File: config.mk
export PLATFORM = ihp-sg13g2
export DESIGN_NAME = threshold_detector
export DESIGN_NICKNAME = d
export VERILOG_FILES = /design/src/rtl/threshold_detector_pkg.sv /design/src/rtl/popcount_n.sv /design/src/rtl/threshold_detector.sv
export SDC_FILE = /design/constraint.sdc
export NUM_CORES = 1
export LEC_CHECK = 0
export BUFFER_PORTS_ARGS = -buffer_cell sg13g2_buf_2
export CORE_AREA = 20 20 83 86
export CTS_BUF_LIST = sg13g2_buf_16
export DETAILED_ROUTE_END_ITERATION = 10
export DIE_AREA = 0 0 103 106
export PLACE_DENSITY_LB_ADDON = 0.05
export REMOVE_ABC_BUFFERS = 1
export SLEW_MARGIN = 20
export SYNTH_ARGS = -nofsm -noshare
export SYNTH_HDL_FRONTEND = slang
export SYNTH_SLANG_ARGS = --single-unit
File: constraint.sdc
create_clock -name clk -period 3 [get_ports clk]
set_clock_uncertainty 0.15 [all_clocks]
set_input_delay 0.45 -clock clk [delete_from_list [all_inputs] [get_ports clk]]
set_output_delay 0.45 -clock clk [all_outputs]
set_load 0.02 [all_outputs]
File: src/rtl/threshold_detector_pkg.sv
// rtl/threshold_detector_pkg.sv - shared types and constants for threshold_detector
package threshold_detector_pkg;

   typedef enum logic [1:0] {
      IDLE     = 2'b00,
      ARMING   = 2'b01,
      DETECTED = 2'b10
   } state_t;

   localparam int EVCNT_W = 8;

endpackage

File: src/rtl/popcount_n.sv
// rtl/popcount_n.sv - combinational count of asserted bits in an N-bit word
module popcount_n #(
   parameter  int N     = 3,
   localparam int CNT_W = $clog2(N + 1)
) (
   input  logic [N-1:0]     bits,
   output logic [CNT_W-1:0] pc
);

   always_comb begin
      pc = '0;
      for (int i = 0; i < N; i++) begin
         pc = pc + CNT_W'(bits[i]);
      end
   end

endmodule

File: src/rtl/threshold_detector.sv
// rtl/threshold_detector.sv - debounced popcount threshold flag with rise pulse
// Optional saturating rise counter on port evcnt when THRESHOLD_DETECTOR_EVCNT_EN is defined.
module threshold_detector
   import threshold_detector_pkg::*;
#(
   parameter  int N     = 3,
   parameter  int HOLD  = 2,
   localparam int CNT_W = $clog2(N + 1)
) (
   input  logic             clk,
   input  logic             reset,
   input  logic             clear,
   input  logic             in_val,
   input  logic [N-1:0]     in,
   input  logic [CNT_W-1:0] thresh,
   output logic             out,
   output logic [CNT_W-1:0] count,
   output logic             rise
`ifdef THRESHOLD_DETECTOR_EVCNT_EN
   ,output logic [EVCNT_W-1:0] evcnt
`endif
);

   localparam int RUN_W = $clog2(HOLD + 1);

   state_t           state, state_nxt;
   logic [RUN_W-1:0] run, run_nxt;
   logic             rise_nxt;
   logic [CNT_W-1:0] pc;
   logic             qual;

   popcount_n #(.N(N)) u_popcount (
      .bits (in),
      .pc   (pc)
   );

   // thresh=0 always passes; thresh>N can never be reached by pc
   assign qual = (pc >= thresh);

   always_comb begin
      state_nxt = state;
      run_nxt   = run;
      rise_nxt  = 1'b0;
      if (in_val) begin
         case (state)
            IDLE: begin
               if (qual) begin
                  if (HOLD == 1) begin
                     state_nxt = DETECTED;
                     rise_nxt  = 1'b1;
                  end else begin
                     state_nxt = ARMING;
                     run_nxt   = RUN_W'(1);
                  end
               end
            end
            ARMING: begin
               if (qual) begin
                  if (int'(run) + 1 == HOLD) begin
                     state_nxt = DETECTED;
                     run_nxt   = '0;
                     rise_nxt  = 1'b1;
                  end else begin
                     run_nxt = run + 1'b1;
                  end
               end else begin
                  state_nxt = IDLE;
                  run_nxt   = '0;
               end
            end
            DETECTED: begin
               if (!qual) begin
                  state_nxt = IDLE;
               end
            end
            default: begin
               state_nxt = IDLE;
               run_nxt   = '0;
            end
         endcase
      end
   end

   always_ff @(posedge clk or negedge reset) begin
      if (!reset) begin
         state <= IDLE;
         run   <= '0;
         out   <= 1'b0;
         count <= '0;
         rise  <= 1'b0;
      end else if (clear) begin
         state <= IDLE;
         run   <= '0;
         out   <= 1'b0;
         count <= '0;
         rise  <= 1'b0;
      end else begin
         state <= state_nxt;
         run   <= run_nxt;
         out   <= (state_nxt == DETECTED);
         rise  <= rise_nxt;
         if (in_val) begin
            count <= pc;
         end
      end
   end

`ifdef THRESHOLD_DETECTOR_EVCNT_EN
   always_ff @(posedge clk or negedge reset) begin
      if (!reset) begin
         evcnt <= '0;
      end else if (clear) begin
         evcnt <= '0;
      end else if (rise && (evcnt != {EVCNT_W{1'b1}})) begin
         evcnt <= evcnt + 1'b1;
      end
   end
`endif

endmodule
== Yosys cells after proc, flatten, opt, wreduce, memory -nomap -nowiden ==
Cells that the tools add are included.
Operators by class
  $add $sub $neg: 4
  magnitude comparators: 1
  equality and inequality tests: 6
  multiplexer cells: 21
  reduce and logical (&&, ||, !) cells: 3
Operator list (count)
  2-bit two-way mux: 13
  2-bit case mux with 3 select lines: 2
  1-bit two-way mux: 6
  2-bit == test (second input constant): 2
  2-bit by 1-bit adder with 3-bit output (second input constant): 1
  3-bit by 2-bit == test with 1-bit output (second input constant): 1
  3-bit != test (second input constant): 1
  3-bit AND reduction: 1
  1-bit by 1-bit adder with 2-bit output: 1
  2-bit by 1-bit adder with 2-bit output: 1
  2-bit by 1-bit adder with 2-bit output (second input constant): 1
  2-bit by 1-bit == test with 1-bit output (second input constant): 1
  2-bit greater-or-equal comparator: 1
  2-bit zero test: 1
  2-bit != test (second input constant): 1
  2-bit nonzero test: 1
Word-level totals
  register bits after elaboration: 8
  input bits: 9
  output and inout port bits: 4
  logic and storage cells: 40

== Logic depth before layout (Yosys ltp) ==
Gate-level depths: netlist (run 1).
  word-level depth: 8
  depth in mapped cells: 4
  mapped depth without buffers: 4

== Hierarchy ==
Synthesis (run 1) repeated with hierarchy kept, for this count alone.
Unflattened totals
  cell total of the unflattened synthesis: 48
  area, all modules: 771.1 µm²
Modules (own cells, without submodules)
  threshold_detector: instances 1, cells each 43, area each 718.5 µm², sequential area each 391.9 µm²
  popcount_n: instances 1, cells each 5, area each 52.6 µm², sequential area each 0.0 µm²

== Least setup slack after synthesis (run 1) ==
No wires, ideal clock.
  path type: input to register
  from: in thresh[0]
  to: reg run[1]
  library setup time: 0.138 ns
  arrival time: 1.023 ns
  data required time: 2.712 ns
  slack: 1.690 ns
  stages: 4
  buffers on the path: 0
  cell sequence: and2_1 > a221oi_1 > nand4_1 > a221oi_1
Between the ends
  cells in the longest elaborated chain, start to end: 5
  elaborated cells on any way between the ends: 7
  classes of those cells: order compare (1); eq/ne (1); mux (4); reduce/logical (1)
Ends and longest elaborated chain
  start: declaration: line threshold_detector.sv:15  | input logic [CNT_W-1:0] thresh,
  2-bit greater-or-equal comparator *: line threshold_detector.sv:38  | assign qual = (pc >= thresh);
  2-bit two-way mux: line threshold_detector.sv:58  | if (qual) begin
  2-bit case mux with 3 select lines: line threshold_detector.sv:45  | case (state)
  2-bit two-way mux: line threshold_detector.sv:44  | if (in_val) begin
  2-bit two-way mux: line threshold_detector.sv:91  | end else if (clear) begin
  end signal: assignment: line threshold_detector.sv:99  | run <= run_nxt;
  end: declaration: line threshold_detector.sv:27  | logic [RUN_W-1:0] run, run_nxt;
Mark *: on every way between the ends. The rest lies on a longest branch, timed or not. The select of a mux whose other input is x is not followed.
A chain may end at the register's enable or synchronous reset.

== Worst setup path after layout (run 1) ==
  from: in thresh[1]
  to: reg run[1]
The elaborated chain is that of the path after synthesis.

==> out/results.tsv, run 1 <==
stage	metric	value	unit
outcome	status	complete, no violations	
worst_setup_path	crit_type	in2reg	
timing	finalCriticalPeriod	1.37	ns
synthesis	seq_area_frac_synth	47.5	%
synthesis	synthDistinctLibCells	19	
worst_setup_path	cp_data_required_time	2.83	ns
floorplan	fp.dieH	106	um
detailed_routing	first_pass_iters	3	
final_layout	insertedDiodeCount	0	
final_layout	drive_gt1_share	23.9	%
timing	setup_tns	0	ns
grt	antenna_found_initial	0	
clock_tree	cts_resized	0	
final_layout	final_cell_mix	buf_2, dfrbpq_1, nand2b_1	
final_layout	area_growth	29.7	%
pwr	power.share.clock	50.1	%
hold_path	hold_path_class	reg2reg	
detailed_routing	ant_nets	0	
worst_setup_path	setup.worst_path.start	thresh[1]	
place	dp.cells	64	
floorplan	num_io_pins	13	
clock_tree	hold_buffers	0	
clock_tree	clk_pin_slew	0.02	ns
detailed_routing	vias_per_cell	5.99	
pwr	p_sw	53.8	uW
clock_tree	cts_buffers	3	
timing	drv_fanout	0	
final_layout	fin_cells	67	
floorplan	start_util	21.9	%
detailed_routing	num_vias	401	
job	maxCapViolations	0	
place	port-buffer-count	12	
worst_setup_path	end_kind	flop	
detailed_routing	drt-initial-drc-count	12	
detailed_routing	drcViolationCount	0	
timing	setup_violations	0	
clock_tree	root_buffer	buf_16	
worst_setup_path	r2r-end	state[1]	
synthesis	syn_area	826	um2
grt	grt_overflow	0	
place	place.gp.congestion	0.495	
floorplan	nWellTaps	0	
floorplan	fp.coreArea	3770	um2
synthesis	ys_seq_elements	8	
timing	fmax	731	MHz
final_layout	num-fill-cells	262	
hold_path	hold_depth	2	
synthesis	yosysWarnings	1	
worst_setup_path	cp_max_fo	5	
timing	rsz0062_at_grt	no	
floorplan	std_cell_rows	16	
timing	hold_viol	0	
worst_setup_path	critPathLaunchType	input pin	
timing	final_max_slew_viol_count	0	
pwr	sw_frac_of_total	14.9	%
worst_setup_path	arrival	1.19	ns
clock_tree	cts_tree	done	
timing	relSlewSlack	88.9	%
floorplan	dieArea	10900	um2
worst_setup_path	rrSetupSlack	1.89	ns
clock_tree	clk_path_buf_depth	2	
worst_setup_path	reg2reg_depth	4	
floorplan	chipWidth	103	um
detailed_routing	wl_per_cell	26.0	um
grt	grt_pass1_vias	455	
pwr	power_density	339	nW/um2
pwr	leakage	174	nW
pwr	p_seq_share	42.1	%
final_layout	final_common_cell	buf_2	
synthesis	syn_inst	52	
clock_tree	ctsHtreeMaxLevel	1	
place	hpwl	1.38	mm
detailed_routing	drt_wl_total	1.74	mm
grt	grt_pass1_wl	2.77	mm
timing	min_period_over_period	45.6	%
timing	worstMarginPinSlew	0.278	ns
synthesis	syn_avg_cell_area	15.9	um2
pwr	p_int	308	uW
clock_tree	clk_latency	0.12	ns
pwr	peakVddDrop	1.90	mV
pwr	combPwrFrac	7.8	%
clock_tree	cts.sinks	8	
worst_setup_path	r2r_start	state[0]	
final_layout	fin_nets	78	
grt	grt_usage	2.45	%
clock_tree	post_cts.repair.setup_buffers	0	
worst_setup_path	cp-endpoint	run[1]	
grt	grt_max_degree	9	
logic make-up after synthesis:
kind of cell	after synthesis	synth area share [%]
XOR/XNOR	2	3.52
AO/OA/AOI/OAI	12	14.7
flip-flops	8	47.5
AND/OR/NAND/NOR	28	32.7
buffers and inverters	2	1.54
worst min-delay path by stage:
stage,start,end,slack (ns)
3_3_place_gp,run[1],run[1],0.13
6_report,run[1],run[1],0.13
4_1_cts,run[1],run[1],0.13
5_1_grt,run[1],run[1],0.15
3_5_place_dp,run[1],run[1],0.12
2_1_floorplan,run[1],run[1],0.10
worst max-delay path, cell delays in order:
cell and delay, ns:
buf_2 0.08, and2_1 0.08, a221oi_1 0.26, nand4_1 0.17
a221oi_1 0.15
power groups by stage:
stage	Combinational, mW	Clock [mW]	Sequential, mW
after floorplan	0.0146	0	0.154
after global placement	0.0290	0	0.154
after detailed placement	0.0286	0	0.154
after CTS	0.0286	0.185	0.153
after global routing	0.0314	0.188	0.153
final	0.0281	0.182	0.153
synth_stat cells:
cell type  count  share of area [%]
dfrbpq_1       8                 47
nand2b_1       6                6.6
a21oi_1        5                5.5
nand4_1        4                5.3
nor2b_1        4                4.4
o21ai_1        4                4.4
and2_1         3                3.3
nor2_1         3                2.6
a221oi_1       2                3.5
nand3_1        2                2.2
nand3b_1       2                3.1
xnor2_1        2                3.5
a22oi_1        1                1.3
and3_1         1                1.5
buf_1          1               0.88
inv_1          1               0.66
nand2_2        1                1.3
nor4_1         1                1.3
or2_1          1                1.1
sequential cells by signal (all words and copies together), names as in the netlist:
| register | count |
|---|---|
| count | 2 |
| run | 2 |
| state | 2 |
| out | 1 |
| rise | 1 |
routing by layer:
metal | GRT usage [%] | wire length, um | up-vias | share of wire (%)
Metal5 | 0 | 0 | - | 0
Metal4 | 0 | 0 | 0 | 0
Metal3 | 4.64 | 886 | 0 | 51
Metal2 | 5.20 | 853 | 176 | 49
Metal1 | - | - | 225 | -
through the flow:
step | hold slack (ns) | area [um2] | setup slack [ns] | util (%) | power [mW]
2_1_floorplan | 0.105 | 818 | 1.69 | - | 0.169
3_3_place_gp | 0.134 | 934 | 1.49 | 24.8 | 0.183
3_5_place_dp | 0.125 | 934 | 1.48 | 24.8 | 0.182
4_1_cts | 0.133 | 1070 | 1.62 | 28.4 | 0.366
5_1_grt | 0.148 | 1070 | 1.55 | 28.4 | 0.373
6_report | 0.130 | 1070 | 1.63 | 28.4 | 0.362
layout make-up:
| type | instances | area, um2 | area share [%] |
|---|---|---|---|
| repair buffers | 13 | 116 | 10.8 |
| inverters | 1 | 5.44 | 0.508 |
| multi-input cells | 42 | 421 | 39.3 |
| clock buffers | 3 | 136 | 12.7 |
| flip-flops and latches | 8 | 392 | 36.6 |
Note: power is estimated with default switching activity, not from simulation.
==> run 2, diff against run 1 <==
clock period = 1.1 ns   (was 3 ns; I/O delays follow)
==> out/results.tsv, run 2 (same netlist as run 1, synthesis figures left out) <==
stage	metric	value	unit	change
clock_tree	cts.sinks	8		unchanged
timing	holdWs	0.0835	ns	-0.0461 ns
floorplan	fp.coreArea	3770	um2	unchanged
pwr	power_density	846	nW/um2	+150%
final_layout	ff_latch_area	392	um2	unchanged
grt	antenna_found_initial	0		unchanged
timing	finalCriticalPeriod	1.01	ns	
worst_setup_path	cp_data_required_time	0.93	ns	-1.90 ns
floorplan	dieArea	10900	um2	unchanged
hold_path	hold_end	state[0]		
floorplan	chipWidth	103	um	unchanged
job	maxCapViolations	0		unchanged
detailed_routing	drt_wl_total	1.79	mm	+2.8%
floorplan	fp.dieH	106	um	unchanged
pwr	peakVddDrop	1.84	mV	-3.4%
timing	hold_viol	0		unchanged
clock_tree	clk_pin_slew	0.02	ns	about the same
hold_path	worstHoldStart	clear		
detailed_routing	drcViolationCount	0		unchanged
final_layout	final_cell_mix	buf_2, buf_1, dfrbpq_1		
place	hpwl	1.47	mm	+6.8%
clock_tree	clk_path_buf_depth	2		unchanged
place	port-buffer-count	12		unchanged
pwr	sw_frac_of_total	15.1	%	+0.23 points
grt	grt_usage	2.53	%	+0.087 points
timing	relSlewSlack	91.8	%	+2.8 points
timing	setup_tns	0	ns	unchanged
detailed_routing	wl_metal3	825	um	-6.9%
timing	rsz0062_at_grt	no		
final_layout	fin_nets	93		+19%
pwr	leakage	169	nW	-2.8%
clock_tree	root_buffer	buf_16		
detailed_routing	ant_nets	0		unchanged
final_layout	final_area	1180	um2	+11%
final_layout	area_growth	43.5	%	
hold_path	hold_path_class	in2reg		
grt	grt_pass1_wl	2.84	mm	+2.3%
pwr	power.share.clock	49.6	%	-0.5 points
final_layout	num-fill-cells	253		-3.4%
timing	layout_setup_ws	0.0907	ns	-1.54 ns
clock_tree	clk_latency	0.12	ns	about the same
grt	grt_max_degree	9		unchanged
final_layout	utilization	31.4	%	+3.0 points
timing	min_period_over_period	91.8	%	
detailed_routing	num_vias	455		+13%
final_layout	multi_input_area	421	um2	unchanged
floorplan	start_util	21.9	%	unchanged
detailed_routing	wl_per_cell	21.8	um	-16%
worst_setup_path	cp_max_fo	6		+1
detailed_routing	drt-metal2-wl	953	um	+12%
timing	setup_violations	0		unchanged
worst_setup_path	crit_type	in2reg		
timing	final_max_slew_viol_count	0		unchanged
worst_setup_path	end_kind	flop		
worst_setup_path	arrival	0.84	ns	-0.35 ns
final_layout	reg_top3	count: 2 flops, run: 2 flops, state: 2 flops		
pwr	combPwrFrac	9.2	%	+1.4 points
detailed_routing	first_pass_iters	3		unchanged
grt	grt_overflow	0		unchanged
clock_tree	cts_buffers	3		unchanged
final_layout	insertedDiodeCount	0		unchanged
clock_tree	ctsHtreeMaxLevel	1		unchanged
timing	fmax	991	MHz	
place	pre_cts_ws	-0.0402	ns	-1.52 ns
pwr	p_int	851	uW	+180%
hold_path	hold_depth	2		unchanged
floorplan	num_io_pins	13		unchanged
floorplan	std_cell_rows	16		unchanged
outcome	status	complete, no violations		
worst_setup_path	rrSetupSlack	0.10	ns	-1.79 ns
clock_tree	cts_resized	0		unchanged
worst_setup_path	critPathLaunchType	input pin		
pwr	p_seq_share	41.2	%	-0.9 points
place	placed_cell_area	1030	um2	+10%
detailed_routing	wl_metal4	9	um	+9 um
grt	grt_pass1_vias	467		+2.6%
worst_setup_path	r2r_start	run[1]		
floorplan	nWellTaps	0		unchanged
pwr	p_sw	151	uW	+180%
detailed_routing	vias_per_cell	5.55		-7.3%
final_layout	final_common_cell	buf_2		
final_layout	drive_gt1_share	23.2	%	-0.71 points
worst_setup_path	r2r-end	state[1]		
detailed_routing	drt-initial-drc-count	25		+13
timing	drv_fanout	0		unchanged
timing	worstMarginPinSlew	0.207	ns	-0.0714 ns
worst_setup_path	reg2reg_depth	4		unchanged
place	place.gp.congestion	0.498		+0.42%
clock_tree	cts_tree	done		
run 2: cell types whose count changed in the layout (fill, tap and decap cells not counted):
cell,delta
buf_1,+12
buf_2,+3
run 2: repair_timing:
| item | in CTS | in global routing |
|---|---|---|
| hold buffers | 0 | 0 |
| endpoints found under the setup margin | 0 | 1 |
| setup buffers | 0 | 2 |
run 2: power by group through the flow:
stage          Clock [mW]  Sequential (mW)  Combinational, mW
2_1_floorplan           0            0.421             0.0398
3_3_place_gp            0            0.416             0.0941
3_5_place_dp            0            0.415             0.0920
4_1_cts             0.502            0.413             0.0918
5_1_grt             0.519            0.414              0.103
6_report            0.497            0.413             0.0920
run 2: routing by layer:
metal | part of all wire (%) | vias to the layer above | global-route usage, %
Metal5 | 0 | - | 0
Metal4 | 0.50 | 0 | 0
Metal3 | 46 | 6 | 4.51
Metal2 | 53 | 192 | 5.79
Metal1 | - | 257 | -
run 2: area by class of cell:
| class | count | area share (%) |
|---|---|---|
| timing repair buffer | 28 | 19.4 |
| sequential | 8 | 33.1 |
| clock buffer | 3 | 11.5 |
| inverter | 1 | 0.459 |
| multi-input combinational | 42 | 35.5 |
run 2: through the flow:
stage | power, mW | std cells
floorplan | 0.460 | 51
global placement | 0.510 | 77
detailed placement | 0.507 | 77
CTS | 1.01 | 80
global route | 1.04 | 82
finish | 1.00 | 82
run 2: critical path, stage by stage:
cell and delay [ns]:
buf_2 0.06, buf_1 0.07, buf_1 0.08, nand3b_1 0.20
and3_1 0.13, a221oi_1 0.13
run 2: worst max-delay path by stage:
stage | startpoint | endpoint | depth (start not counted)
after floorplan | thresh[0] | run[1] | 4
after global placement | in[0] | run[1] | 6
after detailed placement | thresh[1] | run[1] | 6
after CTS | thresh[1] | run[1] | 6
after global routing | thresh[1] | run[1] | 6
final | thresh[1] | run[1] | 6
==> run 3, diff against run 2 <==
REMOVE_ABC_BUFFERS = unset   (was 1)
==> out/results.tsv, run 3 (same netlist as run 1, synthesis figures left out) <==
stage	metric	value	unit	change
outcome	status	complete, no violations		
worst_setup_path	crit_type	in2reg		
pwr	sw_frac_of_total	15.0	%	-0.12 points
floorplan	fp.dieH	106	um	unchanged
pwr	fin_total_pwr	1.00	mW	-0.10%
hold_path	hold_end	run[0]		
grt	grt_use_metal3	4.44	%	-0.066 points
detailed_routing	num_vias	450		-1.1%
floorplan	start_util	21.9	%	unchanged
worst_setup_path	cp_max_fo	6		unchanged
final_layout	num-fill-cells	269		+6.3%
floorplan	std_cell_rows	16		unchanged
floorplan	fp.coreArea	3770	um2	unchanged
grt	metal2_usage	6.44	%	+0.64 points
worst_setup_path	crit_path_top_delay_cell	nand3b_1		
worst_setup_path	critPathLaunchType	input pin		
floorplan	dieArea	10900	um2	unchanged
detailed_routing	drt-initial-drc-count	19		-24%
final_layout	area_growth	44.0	%	
timing	rsz0062_at_grt	no		
pwr	p_seq_share	41.3	%	about the same
final_layout	insertedDiodeCount	0		unchanged
final_layout	reg_top3	count: 2 flops, run: 2 flops, state: 2 flops		
clock_tree	hold_buffers	0		unchanged
grt	grt_max_degree	9		unchanged
clock_tree	root_buffer	buf_16		
floorplan	chipWidth	103	um	unchanged
synthesis	synth_nets	61		
grt	grt_pass1_vias	480		+2.8%
worst_setup_path	slowest_delay	0.20	ns	about the same
clock_tree	clk_pin_slew	0.02	ns	about the same
clock_tree	clk_latency	0.12	ns	about the same
timing	finalCriticalPeriod	1.00	ns	-0.00944 ns
detailed_routing	vias_per_cell	5.49		-1.1%
final_layout	fin_nets	93		unchanged
detailed_routing	wl_per_cell	22.3	um	+2.3%
pwr	power_density	842	nW/um2	-0.41%
grt	grt_overflow	0		unchanged
final_layout	final_cell_mix	buf_2, buf_1, dfrbpq_1		
final_layout	drive_gt1_share	24.4	%	+1.2 points
timing	hold_viol	0		unchanged
pwr	combPwrFrac	9.3	%	about the same
place	placed_cell_area	1050	um2	+1.6%
hold_path	hold_depth	2		unchanged
grt	grt_usage	2.65	%	+0.12 points
grt	grt_pass1_wl	2.94	mm	+3.6%
clock_tree	cts_tree	done		
timing	fmax	1000	MHz	+0.94%
grt	busiest_layer	Metal2		
final_layout	final_area	1190	um2	+0.31%
worst_setup_path	rrSetupSlack	0.12	ns	+0.02 ns
final_layout	fin_cells	82		unchanged
pwr	leakage	165	nW	-2.3%
clock_tree	ctsHtreeMaxLevel	1		unchanged
pwr	peakVddDrop	6.85	mV	+270%
grt	antenna_found_initial	0		unchanged
floorplan	nWellTaps	0		unchanged
worst_setup_path	r2r-end	state[1]		
job	maxCapViolations	0		unchanged
pwr	p_int	851	uW	about the same
grt	grt_util_metal4	0	%	unchanged
final_layout	final_common_cell	buf_2		
hold_path	worstHoldStart	clear		
pwr	p_sw	150	uW	-0.91%
timing	final_max_slew_viol_count	0		unchanged
worst_setup_path	reg2reg_depth	4		unchanged
timing	drv_fanout	0		unchanged
place	dp.cells	79		+2.6%
detailed_routing	drt_wl_total	1.83	mm	+2.3%
place	port-buffer-count	12		unchanged
timing	setup_violations	0		unchanged
timing	worstMarginPinSlew	0.220	ns	+0.0134 ns
detailed_routing	drcViolationCount	0		unchanged
floorplan	num_io_pins	13		unchanged
worst_setup_path	arrival	0.83	ns	about the same
clock_tree	clk_path_buf_depth	2		unchanged
worst_setup_path	cp_data_required_time	0.93	ns	about the same
worst_setup_path	path_cells	buf_2, nand2_2, buf_2, nand3b_1, and3_1, a221oi_1		
hold_path	hold_path_class	in2reg		
worst_setup_path	critPathMostFrequentCell	buf_2		
timing	relSlewSlack	91.2	%	-0.54 points
final_layout	utilization	31.5	%	+0.096 points
worst_setup_path	end_kind	flop		
clock_tree	cts.sinks	8		unchanged
timing	min_period_over_period	90.9	%	-0.86 points
detailed_routing	first_pass_iters	4		+1
worst_setup_path	r2r_start	run[1]		
pwr	power.share.clock	49.5	%	about the same
clock_tree	cts_buffers	3		unchanged
place	place.gp.congestion	0.499		+0.24%
place	hpwl	1.51	mm	+2.5%
detailed_routing	ant_nets	0		unchanged
## run 3: changes by cell type in the layout (fill, tap and decap cells not counted)
cell | previous run | this run
nor2_2 | 0 | 1
nor2_1 | 3 | 2
## run 3: final cells by class
type                    instances  area (um2)  area share [%]
repair buffers                 28         230            19.4
multi-input cells              42         425            35.7
inverters                       1        5.44           0.458
clock buffers                   3         136            11.5
flip-flops and latches          8         392            33.0
## run 3: repair_timing
action                     CTS  global route
setup buffers                0             0
setup endpoints to repair    0             1
resized for setup            0             1
## run 3: worst max path at each step
stage	start	end	slack (ns)	depth (start not counted)
after floorplan	thresh[0]	run[1]	0.07	4
after global placement	in[2]	rise	-0.07	5
after detailed placement	in[2]	run[1]	-0.04	5
after CTS	in[2]	run[1]	0.08	5
after global routing	in[2]	run[1]	0.0005	5
final	in[2]	run[1]	0.10	6
## run 3: critical path, delay by kind of cell
kind	cells	cell delay, ns
simple gates	3	0.38
buf+inv	2	0.16
compound gates	1	0.13
## run 3: per-layer routing
metal | share of wire (%) | wire length [um]
Metal2 | 54 | 995
Metal3 | 45 | 816
Metal4 | 0.87 | 16
Metal5 | 0 | 0
## run 3: power by group through the flow
stage | Sequential [mW] | Combinational (mW) | Clock (mW)
CTS | 0.413 | 0.0941 | 0.503
global placement | 0.416 | 0.0952 | 0
floorplan | 0.421 | 0.0419 | 0
detailed placement | 0.416 | 0.0940 | 0
finish | 0.413 | 0.0927 | 0.495
global route | 0.414 | 0.105 | 0.521
## run 3: stage by stage
step | hold slack (ns) | TNS [ns] | setup WS (ns)
finish | 0.0815 | 0 | 0.100
global route | 0.103 | 0 | 0.000543
CTS | 0.0870 | 0 | 0.0844
detailed placement | 0.140 | -0.0797 | -0.0434
global placement | 0.133 | -0.182 | -0.0654
floorplan | 0.0677 | 0 | 0.0746
